==> src/rtl/eprisc_ttl_transmitter.sv <==
// Queued 8-bit TTL serial transmitter: byte FIFO feeding an 8N1 framer.
// Define TTL_TX_PARITY_EN to add an even-parity bit (8E1 framing).
module eprisc_ttl_transmitter #(
    parameter int CLOCKS_PER_BIT = 256,
    parameter int FIFO_DEPTH     = 4
) (
    input  logic       iBoardClock,
    input  logic       iBoardReset,
    input  logic [7:0] iData,
    input  logic       iValid,
    output logic       oReady,
    output logic       oBusy,
    output logic       oTTLSerialTX
);
    localparam int BAUD_W = $clog2(CLOCKS_PER_BIT);
    localparam int PTR_W  = $clog2(FIFO_DEPTH);
    localparam int CNT_W  = $clog2(FIFO_DEPTH + 1);
    localparam logic [BAUD_W-1:0] BAUD_LAST = BAUD_W'(CLOCKS_PER_BIT - 1);
    localparam logic [CNT_W-1:0]  CNT_FULL  = CNT_W'(FIFO_DEPTH);

    typedef enum logic [2:0] {
        S_IDLE   = 3'd0,
        S_START  = 3'd1,
        S_DATA   = 3'd2,
`ifdef TTL_TX_PARITY_EN
        S_PARITY = 3'd3,
`endif
        S_STOP   = 3'd4
    } state_t;

    // transmit queue
    logic [7:0]       r_mem [FIFO_DEPTH];
    logic [PTR_W-1:0] r_wr_ptr;
    logic [PTR_W-1:0] r_rd_ptr;
    logic [CNT_W-1:0] r_count;
    logic             w_ready;
    logic             w_empty;
    logic             w_push;
    logic             w_pop;
    logic [7:0]       w_head;

    // framer
    state_t            r_state;
    state_t            w_state_next;
    logic [BAUD_W-1:0] r_baud;
    logic [BAUD_W-1:0] w_baud_next;
    logic [2:0]        r_bit;
    logic [2:0]        w_bit_next;
    logic [7:0]        r_shift;
    logic [7:0]        w_shift_next;
    logic              r_tx;
    logic              w_tx_next;
    logic              w_baud_end;
`ifdef TTL_TX_PARITY_EN
    logic              r_parity;
`endif

    assign w_ready = (r_count != CNT_FULL);
    assign w_empty = (r_count == '0);
    assign w_push  = iValid && w_ready;
    assign w_head  = r_mem[r_rd_ptr];

    always_ff @(posedge iBoardClock) begin
        if (w_push) begin
            r_mem[r_wr_ptr] <= iData;
        end
    end

    // Depth is a power of two, so the pointers wrap naturally.
    always_ff @(posedge iBoardClock) begin
        if (iBoardReset) begin
            r_wr_ptr <= '0;
            r_rd_ptr <= '0;
            r_count  <= '0;
        end else begin
            if (w_push) begin
                r_wr_ptr <= r_wr_ptr + PTR_W'(1);
            end
            if (w_pop) begin
                r_rd_ptr <= r_rd_ptr + PTR_W'(1);
            end
            case ({w_push, w_pop})
                2'b10:   r_count <= r_count + CNT_W'(1);
                2'b01:   r_count <= r_count - CNT_W'(1);
                default: r_count <= r_count;
            endcase
        end
    end

    assign w_baud_end = (r_baud == BAUD_LAST);

    always_comb begin
        w_state_next = r_state;
        w_baud_next  = r_baud + BAUD_W'(1);
        w_bit_next   = r_bit;
        w_shift_next = r_shift;
        w_pop        = 1'b0;
        case (r_state)
            S_IDLE: begin
                w_baud_next = '0;
                if (!w_empty) begin
                    w_pop        = 1'b1;
                    w_shift_next = w_head;
                    w_state_next = S_START;
                end
            end
            S_START: begin
                if (w_baud_end) begin
                    w_baud_next  = '0;
                    w_bit_next   = '0;
                    w_state_next = S_DATA;
                end
            end
            S_DATA: begin
                if (w_baud_end) begin
                    w_baud_next = '0;
                    if (r_bit == 3'd7) begin
`ifdef TTL_TX_PARITY_EN
                        w_state_next = S_PARITY;
`else
                        w_state_next = S_STOP;
`endif
                    end else begin
                        w_bit_next   = r_bit + 3'd1;
                        w_shift_next = {1'b0, r_shift[7:1]};
                    end
                end
            end
`ifdef TTL_TX_PARITY_EN
            S_PARITY: begin
                if (w_baud_end) begin
                    w_baud_next  = '0;
                    w_state_next = S_STOP;
                end
            end
`endif
            S_STOP: begin
                if (w_baud_end) begin
                    w_baud_next = '0;
                    // Chain straight into the next frame with no idle bit.
                    if (!w_empty) begin
                        w_pop        = 1'b1;
                        w_shift_next = w_head;
                        w_state_next = S_START;
                    end else begin
                        w_state_next = S_IDLE;
                    end
                end
            end
            default: begin
                w_baud_next  = '0;
                w_state_next = S_IDLE;
            end
        endcase
    end

    // Line level is computed from the next state so it switches on the transition edge.
    always_comb begin
        w_tx_next = 1'b1;
        case (w_state_next)
            S_START:  w_tx_next = 1'b0;
            S_DATA:   w_tx_next = w_shift_next[0];
`ifdef TTL_TX_PARITY_EN
            S_PARITY: w_tx_next = r_parity;
`endif
            default:  w_tx_next = 1'b1;
        endcase
    end

    always_ff @(posedge iBoardClock) begin
        if (iBoardReset) begin
            r_state <= S_IDLE;
            r_baud  <= '0;
            r_bit   <= '0;
            r_shift <= '0;
            r_tx    <= 1'b1;
        end else begin
            r_state <= w_state_next;
            r_baud  <= w_baud_next;
            r_bit   <= w_bit_next;
            r_shift <= w_shift_next;
            r_tx    <= w_tx_next;
        end
    end

`ifdef TTL_TX_PARITY_EN
    // Parity is latched from the whole byte at load time, before shifting starts.
    always_ff @(posedge iBoardClock) begin
        if (iBoardReset) begin
            r_parity <= 1'b0;
        end else if (w_pop) begin
            r_parity <= ^w_head;
        end
    end
`endif

    assign oReady       = w_ready;
    assign oBusy        = (r_state != S_IDLE) || !w_empty;
    assign oTTLSerialTX = r_tx;

endmodule

==> config.mk <==
export PLATFORM = asap7
export DESIGN_NAME = eprisc_ttl_transmitter
export DESIGN_NICKNAME = d
export VERILOG_FILES = /design/src/rtl/eprisc_ttl_transmitter.sv
export SDC_FILE = /design/constraint.sdc
export NUM_CORES = 1
export LEC_CHECK = 0
export BUFFER_PORTS_ARGS = -buffer_cell BUFx4_ASAP7_75t_R
export CORE_MARGIN = 1.5
export CORE_UTILIZATION = 50
export CORNER = TC
export CTS_CLUSTER_DIAMETER = 10
export DETAILED_ROUTE_END_ITERATION = 16
export PLACE_DENSITY = 0.69
export SLEW_MARGIN = 40
export SYNTH_ARGS = -nofsm -noshare
export SYNTH_HDL_FRONTEND = slang
export SYNTH_SLANG_ARGS = --single-unit
==> constraint.sdc <==
# times in ps, capacitances in fF
create_clock -name iBoardClock -period 459 [get_ports iBoardClock]
set_clock_uncertainty 20 [all_clocks]
set_input_delay 68.85 -clock iBoardClock [delete_from_list [all_inputs] [get_ports iBoardClock]]
set_output_delay 68.85 -clock iBoardClock [all_outputs]
set_load 5 [all_outputs]
==> results.yml, run 1 <==
critical_path:
  startpoint_type: "register"
  cp_num_buf_inv: 1
  path_delay_family: "simple AND/OR/NAND/NOR gates"
  ff2ff_path_depth: 5
  crit_chain: "NAND2x1 > OR2x2 > OR3x1 > BUFx4"
  critical_path.slowest_cell: "DFFHQNx1"
  cp_slowest_stage_delay_ps: 80
  required_ps: 370
  r2r-start: "r_baud[0]"
  reg2reg_setup_slack_ps: 123
  endpoint_kind: "output pin"
  critPathMaxFanout: 9
  critical_path_class: "reg2out"
  critPathArrivalTime_ps: 268
  r2r-end: "r_shift[3]"
clock_tree:
  root_buffer: "BUFx2"
  path_clk_slew_ps: 33
  cts.htree.levels: 3
  insertion_delay_ps: 63
  clk_path_buf_depth: 2
  cts_resized: 0
  cts_buffers: 9
  numClockSinks: 64
  tritoncts: "built"
finish:
  instances_no_fill: 431
  layout_common_cells: "DFFHQNx1 (64), AO21x1 (41), INVx1 (37), OA211x2 (31), NAND2x1 (30)"
  fillCellCount: 452
  drive_gt1_share_pct: 27.55
  area_delta_synth_final_pct: 6.763
  fin_util_pct: 55.71
  final_common_cell: "DFFHQNx1"
  nNetsFinal: 369
  antenna_cells: 0
yosys:
  ys_ff_latch: 64
  synth_area_per_cell_sq_um: 0.1279
  synthesis.nets: 365
  seq_area_frac_synth_pct: 41.22
  yosysWarnings: 1
  netlist_instances: 354
  netlist_area_sq_um: 45.27
  synth_cell_types: 30
route:
  drc: 0
  m2Wirelength_microns: 326
  vias: 2929
  drt_pre_antenna_iters: 4
  drtIter0Drc: 58
  wl_microns: 756
  wire_per_inst_microns: 1.754
  antenna_left: 0
  wl_m4_microns: 53
  via_per_inst: 6.796
  wl_m3_microns: 355
place:
  dpl.cell_count: 414
  place_hpwl_microns: 518.8
  io_buffers: 13
  gp_routability_congestion: 0.5364
sta:
  setup_tns_ps: 0
  final_max_slew_viol_count: 0
  slew_headroom_pct: 54.14
  rsz0062_at_grt: "false"
  post-route-period-util_pct: 77.71
  post-route-min-period_ps: 356.7
  max_freq_ghz: 2.803
  setup_violations: 0
  final_hold_viol_count: 0
  worst-slew-pin-transition_ps: 146.7
global_routing:
  m2_usage_pct: 14.63
  grt_util_m4_pct: 1.866
  gr-usage-all-layers_pct: 6.204
  first_global_vias: 2698
  grt_max_degree: 33
  grt_pass1_wl_mm: 1.242
  top_usage_layer: "M2"
  grt_overflow_total: 0
  grt_util_m3_pct: 11.62
floorplanning:
  dieWidth_microns: 12.52
  dieHeight_microns: 12.52
  initial_utilization_pct: 52.18
  rows: 34
  io_pins: 14
  die_area_sq_um: 156.6
  coreArea_sq_um: 86.75
min_path:
  worstHoldStart: "iData[0]"
  whs_endpoint: "r_mem[1][0]"
  hp-class: "in2reg"
  worstHoldPathCells: 2
pwr:
  clkPwrFrac_pct: 18.5
  switchingPower_mw: 0.1848
  p_int_mw: 0.3997
  ir_drop_mv: 2.867
  power_frac_seq_pct: 46.7
  swShare_pct: 31.62
  p_leak_nw: 40.49
  pwr-share-comb_pct: 34.8
  p_per_area_nw_per_um2: 12090
outcome:
  status: "complete, no violations"
flow_run:
  cap_viol_max_count: 0
[synth_stat cells]
| cell type | instances | area [sq um] |
|---|---|---|
| AND2x2 | 10 | 0.8748 |
| AND2x4 | 1 | 0.1458 |
| AND3x1 | 14 | 1.225 |
| AND4x1 | 12 | 1.225 |
| AO21x1 | 41 | 3.587 |
| AO21x2 | 1 | 0.1021 |
| AO221x1 | 1 | 0.1458 |
| AO32x1 | 1 | 0.1166 |
| AOI211x1 | 1 | 0.1750 |
| AOI21x1 | 7 | 0.8165 |
| AOI221x1 | 1 | 0.2041 |
| BUFx2 | 16 | 1.166 |
| BUFx3 | 2 | 0.1750 |
| BUFx6f | 4 | 0.5832 |
| DFFHQNx1 | 64 | 18.66 |
| INVx1 | 37 | 1.618 |
| NAND2x1 | 30 | 2.624 |
| NAND3x1 | 1 | 0.1604 |
| NOR2x1 | 29 | 2.537 |
| NOR3x1 | 1 | 0.1604 |
| OA211x2 | 31 | 3.616 |
| OA21x2 | 13 | 1.327 |
| OAI21x1 | 5 | 0.5832 |
| OR2x2 | 3 | 0.2624 |
| OR2x4 | 1 | 0.1166 |
| OR3x1 | 16 | 1.400 |
| OR4x1 | 1 | 0.1021 |
| OR5x1 | 1 | 0.1166 |
| XNOR2x2 | 4 | 0.6415 |
| XOR2x2 | 5 | 0.8019 |
[final cells by class]
| cell class | count | area [sq um] | share of cell area, % |
|---|---|---|---|
| flip-flops and latches | 64 | 18.66 | 38.61 |
| clock inverters | 1 | 0.07290 | 0.1508 |
| clock buffers | 15 | 1.443 | 2.986 |
| inverters | 37 | 1.618 | 3.348 |
| repair buffers | 15 | 1.487 | 3.077 |
| well taps | 68 | 1.983 | 4.103 |
| multi-input cells | 231 | 23.07 | 47.72 |
[power by group through the flow]
stage                     combinational, mW  clock [mW]  sequential (mW)
after floorplan                       0.191           0            0.273
after global placement                0.201           0            0.280
after detailed placement              0.203           0            0.280
after CTS                             0.204       0.110            0.273
after global routing                  0.214       0.115            0.276
final                                 0.203       0.108            0.273
[registers in the layout, summed over array words and instances (netlist names), named ones only]
register / flops
oTTLSerialTX: 1
r_baud: 8
r_bit: 3
r_count: 3
r_mem: 32
r_rd_ptr: 2
r_shift: 8
r_state: 3
r_wr_ptr: 2
[what timing repair did]
item | 4_1_cts | 5_1_grt
setup buffers | 0 | 0
endpoints found under the hold margin | 0 | 2
hold buffers | 0 | 1
[how the worst max path moves through the flow]
stage                     startpoint  endpoint  cells after the start
after global placement     r_baud[0]  register                      5
final                     r_count[0]     oBusy                      4
after floorplan            r_baud[0]  register                      6
after global routing      r_state[1]     oBusy                      3
after detailed placement   r_baud[0]  register                      5
after CTS                 r_count[0]     oBusy                      4
[stage by stage]
stage                     hold WS, ps  worst slack, ps  cell area, sq um  power [mW]
after floorplan                 30.57            157.9             45.27      0.4638
after global placement          32.35            134.6             46.74      0.4809
after detailed placement        32.95            132.1             46.74      0.4832
after CTS                      0.9939            101.2             48.26      0.5863
after global routing            5.313            87.54             48.33      0.6043
final                           12.36            102.3             48.33      0.5846
[kinds of logic after synthesis]
logic type | Yosys count | share of synthesized area (%)
simple gates | 120 | 24.19
compound gates | 102 | 23.57
buf+inv | 59 | 7.826
xor+xnor | 9 | 3.188
flops | 64 | 41.22
[per-layer routing]
layer	vias to the layer above	part of all wire [%]
M1	1215	-
M2	1579	43
M3	115	47
M4	20	7.0
M5	0	2.8
M6	0	0
M7	-	0
No activity file was read; power rests on OpenSTA's default activity.
==> run 2: changes to the inputs <==
--- a/config.mk
+++ b/config.mk
@@ -11,7 +11,7 @@
 export CORNER = TC
 export CTS_CLUSTER_DIAMETER = 10
 export DETAILED_ROUTE_END_ITERATION = 16
-export PLACE_DENSITY = 0.69
+export PLACE_DENSITY = 0.71
 export SLEW_MARGIN = 40
 export SYNTH_ARGS = -nofsm -noshare
 export SYNTH_HDL_FRONTEND = slang
==> constraint.sdc (replaced) <==
# times in ps, capacitances in fF
create_clock -name iBoardClock -period 295 [get_ports iBoardClock]
set_clock_uncertainty 20 [all_clocks]
set_input_delay 44.25 -clock iBoardClock [delete_from_list [all_inputs] [get_ports iBoardClock]]
set_output_delay 44.25 -clock iBoardClock [all_outputs]
set_load 5 [all_outputs]
==> run 2 against run 1 <==
Compared with the run above: die area unchanged; wire length rose by 2.0%; hold slack got worse by 9.1 ps; the flow now finishes with violations (setup timing); clock-buffer cell count is 3 lower; first-iteration DRC count is 48% higher; register-to-register slack worse by 120 ps; sequential share of layout area fell by 3.1 points.
==> results.yml, run 2 (same netlist as run 1, synthesis figures left out) <==
outcome:
  status: "complete, but fails checks"
  violations: "setup timing"
floorplanning:
  rows: 34
  initial_utilization_pct: 52.18
  die_area_sq_um: 156.6
  coreArea_sq_um: 86.75
  dieWidth_microns: 12.52
  dieHeight_microns: 12.52
  io_pins: 14
finish:
  fillCellCount: 453
  fin_util_pct: 60.62
  design_area_sq_um: 52.59
  area_delta_synth_final_pct: 16.17
  nNetsFinal: 414
  reg_top3: "r_mem: 32 flops, r_baud: 8 flops, r_shift: 8 flops"
  final_common_cell: "DFFHQNx1"
  layout_common_cells: "DFFHQNx1 (62), AO21x1 (41), INVx1 (37), OA211x2 (31)"
  multi_input_area_sq_um: 23.34
  largest_reg_flops: 32
  seqCellArea_sq_um: 18.69
  top_register: "r_mem"
  instances_no_fill: 476
  antenna_cells: 0
  drive_gt1_share_pct: 36.76
clock_tree:
  numClockSinks: 64
  cts_buffers: 9
  clk_path_buf_depth: 2
  cts.htree.levels: 3
  path_clk_slew_ps: 37
  root_buffer: "BUFx2"
  insertion_delay_ps: 65
  tritoncts: "built"
global_routing:
  grt_max_degree: 33
  grt_util_m3_pct: 12.18
  first_global_vias: 2847
  m2_usage_pct: 15.20
  gr-usage-all-layers_pct: 6.327
  top_usage_layer: "M2"
  grt_pass1_wl_mm: 1.279
  grt_overflow_total: 0
  grt_util_m4_pct: 1.503
sta:
  worst-slew-pin-transition_ps: 74.59
  post-route-min-period_ps: 301.9
  setup_violations: 1
  max_freq_ghz: 3.313
  hold_ws_ps: 3.215
  final_max_slew_viol_count: 0
  slew_headroom_pct: 76.69
  final_hold_viol_count: 0
  rsz0062_at_grt: "true"
  setup_tns_ps: -6.882
  setup_slack_ps: -6.882
  post-route-period-util_pct: 102.3
route:
  drc: 0
  drt_pre_antenna_iters: 3
  via_per_inst: 6.485
  drtIter0Drc: 86
  vias: 3087
  wl_microns: 771
  antenna_left: 0
  wire_per_inst_microns: 1.620
place:
  place_hpwl_microns: 528.8
  gp_routability_congestion: 0.5268
  place_area_sq_um: 48.90
  dpl.cell_count: 438
  dp_slack_ps: 2.422
  io_buffers: 13
critical_path:
  critical_path_class: "reg2out"
  cp_slowest_stage_delay_ps: 71
  ff2ff_path_depth: 5
  cp_num_buf_inv: 1
  required_ps: 231
  r2r-end: "r_shift[5]"
  critPathArrivalTime_ps: 238
  crit_cells: 4
  crit_chain: "NAND2x1 > OR2x6 > OR3x1 > BUFx6f"
  critical_path.slowest_cell: "DFFHQNx1"
  r2r-start: "r_baud[3]"
  critPathMaxFanout: 4
  startpoint_type: "register"
  endpoint_kind: "output pin"
  reg2reg_setup_slack_ps: 4
  path_delay_family: "simple AND/OR/NAND/NOR gates"
pwr:
  ir_drop_mv: 4.545
  p_per_area_nw_per_um2: 18080
  p_total_mw: 0.9506
  p_leak_nw: 47.89
min_path:
  worstHoldPathCells: 3
  worstHoldStart: "iData[0]"
  whs_endpoint: "r_mem[0][0]"
  hp-class: "in2reg"
flow_run:
  cap_viol_max_count: 0
-- run 2: cell count changes in the layout (fill, tap and decap cells not counted), moves of 2 or more --
cell / change
BUFx3: +28
BUFx2: +14
BUFx4f: -2
BUFx6f: +2
DFFHQNx1: -2
DFFHQNx2: +2
INVx5: +2
-- run 2: what timing repair did --
item / in CTS / in global routing
hold endpoints to repair: 36 / 8
gates resized for setup: 4 / 5
setup endpoints to repair: 8 / 14
pin swaps: 6 / 6
setup buffers: 2 / 3
hold buffers: 14 / 3
-- run 2: tightest hold or removal path, cell delays in order --
cell	delay, ps
BUFx2	15
BUFx4	26
AO21x1	21
-- run 2: where the power goes --
group	total, mW	internal (mW)	leakage, nW	switching, mW
registers	0.418	0.373	14.5	0.0458
clock network	0.185	0.0810	2.02	0.104
logic	0.347	0.191	31.3	0.156
total	0.951	0.645	47.9	0.306
-- run 2: routing by layer --
metal | wire length [microns] | part of all wire (%)
M3 | 357 | 46
M7 | 0 | 0
M6 | 0 | 0
M5 | 23 | 3.0
M2 | 336 | 44
M4 | 53 | 6.9
-- run 2: cell type report --
type | instances | area share (%)
flip-flops and latches | 64 | 35.54
well taps | 68 | 3.770
repair buffers | 60 | 10.06
clock buffers | 12 | 2.412
clock inverters | 4 | 0.7485
inverters | 37 | 3.077
multi-input cells | 231 | 44.39
-- run 2: how the worst max path moves through the flow --
stage                       to  startpoint  slack [ps]
detailed placement    register   r_baud[3]           2
CTS                      oBusy  r_count[1]         -16
global placement      register   r_baud[4]           6
floorplan           r_shift[3]   r_baud[0]          -6
finish                   oBusy  r_count[1]          -7
global route             oBusy  r_count[1]         -17
==> run 3: changes to the inputs <==
--- a/config.mk
+++ b/config.mk
@@ -7,11 +7,10 @@
 export LEC_CHECK = 0
 export BUFFER_PORTS_ARGS = -buffer_cell BUFx4_ASAP7_75t_R
 export CORE_MARGIN = 1.5
-export CORE_UTILIZATION = 50
+export CORE_UTILIZATION = 40
 export CORNER = TC
 export CTS_CLUSTER_DIAMETER = 10
 export DETAILED_ROUTE_END_ITERATION = 16
-export PLACE_DENSITY = 0.71
 export SLEW_MARGIN = 40
 export SYNTH_ARGS = -nofsm -noshare
 export SYNTH_HDL_FRONTEND = slang
==> run 3 against run 2 <==
Compared with the run above: the flow now finishes without violations; sequential share of layout area is 0.46 points lower; wire length is 4.7% higher; non-clock buffer count is 8 higher; setup slack better by 10 ps; flip-flop and latch count stayed put; first-iteration DRC count is 27% higher; power is 0.79% lower; global-route usage is 0.72 points lower; hold slack better by 2.7 ps; critical endpoint unchanged.
==> results.yml, run 3 (same netlist as run 1, synthesis figures left out) <==
route:
  drc: 0
  drt_pre_antenna_iters: 2
  wl_m3_microns: 371
  antenna_left: 0
  m2Wirelength_microns: 365
  via_per_inst: 6.478
  wl_microns: 807
  wl_m4_microns: 44
  drtIter0Drc: 109
  wire_per_inst_microns: 1.640
  vias: 3187
min_path:
  hp-class: "in2reg"
  worstHoldStart: "iData[5]"
  worstHoldPathCells: 3
global_routing:
  gr-usage-all-layers_pct: 5.609
  grt_pass1_wl_mm: 1.326
  grt_max_degree: 19
  grt_overflow_total: 0
  first_global_vias: 2896
place:
  dpl.cell_count: 449
  dp_slack_ps: 9.910
  gp_routability_congestion: 0.5159
  place_hpwl_microns: 551.4
  io_buffers: 13
  place_area_sq_um: 49.46
finish:
  antenna_cells: 0
  design_area_sq_um: 53.28
  layout_common_cells: "DFFHQNx1 (62), AO21x1 (41), INVx1 (37), BUFx3 (35), OA211x2 (31)"
  area_delta_synth_final_pct: 17.68
  instances_no_fill: 492
  final_common_cell: "DFFHQNx1"
  nNetsFinal: 422
  drive_gt1_share_pct: 37.26
  reg_top3: "r_mem: 32 flops, r_baud: 8 flops, r_shift: 8 flops"
  top_register: "r_mem"
  largest_reg_flops: 32
clock_tree:
  clk_path_buf_depth: 2
  path_clk_slew_ps: 34
  cts_buffers: 9
  tritoncts: "built"
  numClockSinks: 64
  insertion_delay_ps: 63
  cts.htree.levels: 3
  root_buffer: "BUFx2"
floorplanning:
  dieHeight_microns: 13.64
  dieWidth_microns: 13.64
  die_area_sq_um: 186.0
  io_pins: 14
  coreArea_sq_um: 108.6
  rows: 38
  initial_utilization_pct: 41.69
sta:
  max_freq_ghz: 3.427
  post-route-period-util_pct: 98.92
  final_hold_viol_count: 0
  final_max_slew_viol_count: 0
  worst-slew-pin-transition_ps: 75.57
  slew_headroom_pct: 76.39
  post-route-min-period_ps: 291.8
  rsz0062_at_grt: "true"
  setup_slack_ps: 3.193
  setup_violations: 0
pwr:
  p_total_mw: 0.9431
  ir_drop_mv: 4.663
  p_per_area_nw_per_um2: 17700
  p_leak_nw: 48.84
critical_path:
  crit_start: "r_count[1]"
  endpoint_kind: "output pin"
  r2r-start: "r_baud[0]"
  startpoint_type: "register"
  critPathMaxFanout: 2
  ff2ff_path_depth: 5
  required_ps: 231
  critical_path_class: "reg2out"
  critPathArrivalTime_ps: 228
outcome:
  status: "complete, no violations"
flow_run:
  cap_viol_max_count: 0
==> run 3: worst max-delay path: stages, from the launching register on <==
cell	delay (ps)
DFFHQNx1	66
NAND2x1	17
OR2x6	29
OR3x1	30
BUFx6f	22
==> run 3: final timing paths <==
| path | to | slack [ps] |
|---|---|---|
| max | oBusy | 3 |
| min | r_mem[2][5] | 6 |
| max reg2reg | register | 10 |
| min reg2reg | r_baud[7] | 32 |
==> run 3: power breakdown <==
group | switching, mW | internal [mW] | leakage [nW] | total [mW]
Sequential | 0.0422 | 0.373 | 14.5 | 0.415
Clock | 0.0957 | 0.0758 | 1.78 | 0.172
Combinational | 0.160 | 0.196 | 32.5 | 0.357
==> run 3: area by class of cell <==
class	count	area [sq um]
Fill cell	552	55.32
Multi-Input combinational cell	231	23.15
Sequential cell	64	18.69
Timing Repair Buffer	68	6.051
Tap cell	76	2.216
Inverter	37	1.618
Clock buffer	13	1.298
Clock inverter	3	0.2479
==> run 3: metrics by stage <==
| step | util [%] | hold WS, ps | setup TNS (ps) |
|---|---|---|---|
| 3_3_place_gp | 45.54 | 32.79 | 0 |
| 5_1_grt | 49.06 | 0.3366 | -6.812 |
| 2_1_floorplan | - | 30.57 | -36.60 |
| 4_1_cts | 48.40 | 0.3613 | 0 |
| 3_5_place_dp | 45.54 | 33.86 | 0 |
| 6_report | 49.06 | 5.911 | 0 |
==> run 3: what timing repair did <==
item	4_1_cts	5_1_grt
setup buffers	6	3
gates resized for setup	5	1
endpoints found under the hold margin	37	16
setup endpoints to repair	1	3
pin swaps	2	4
hold buffers	12	6
==> run 3: routing by layer <==
layer  track usage, %  share of wire (%)  up-vias
M3              10.45                 46      117
M1                  -                  -     1321
M4              1.451                5.5       24
M2              13.28                 45     1725
M7                  0                  0        -
M6                  0                  0        0
M5              2.269                3.2        0
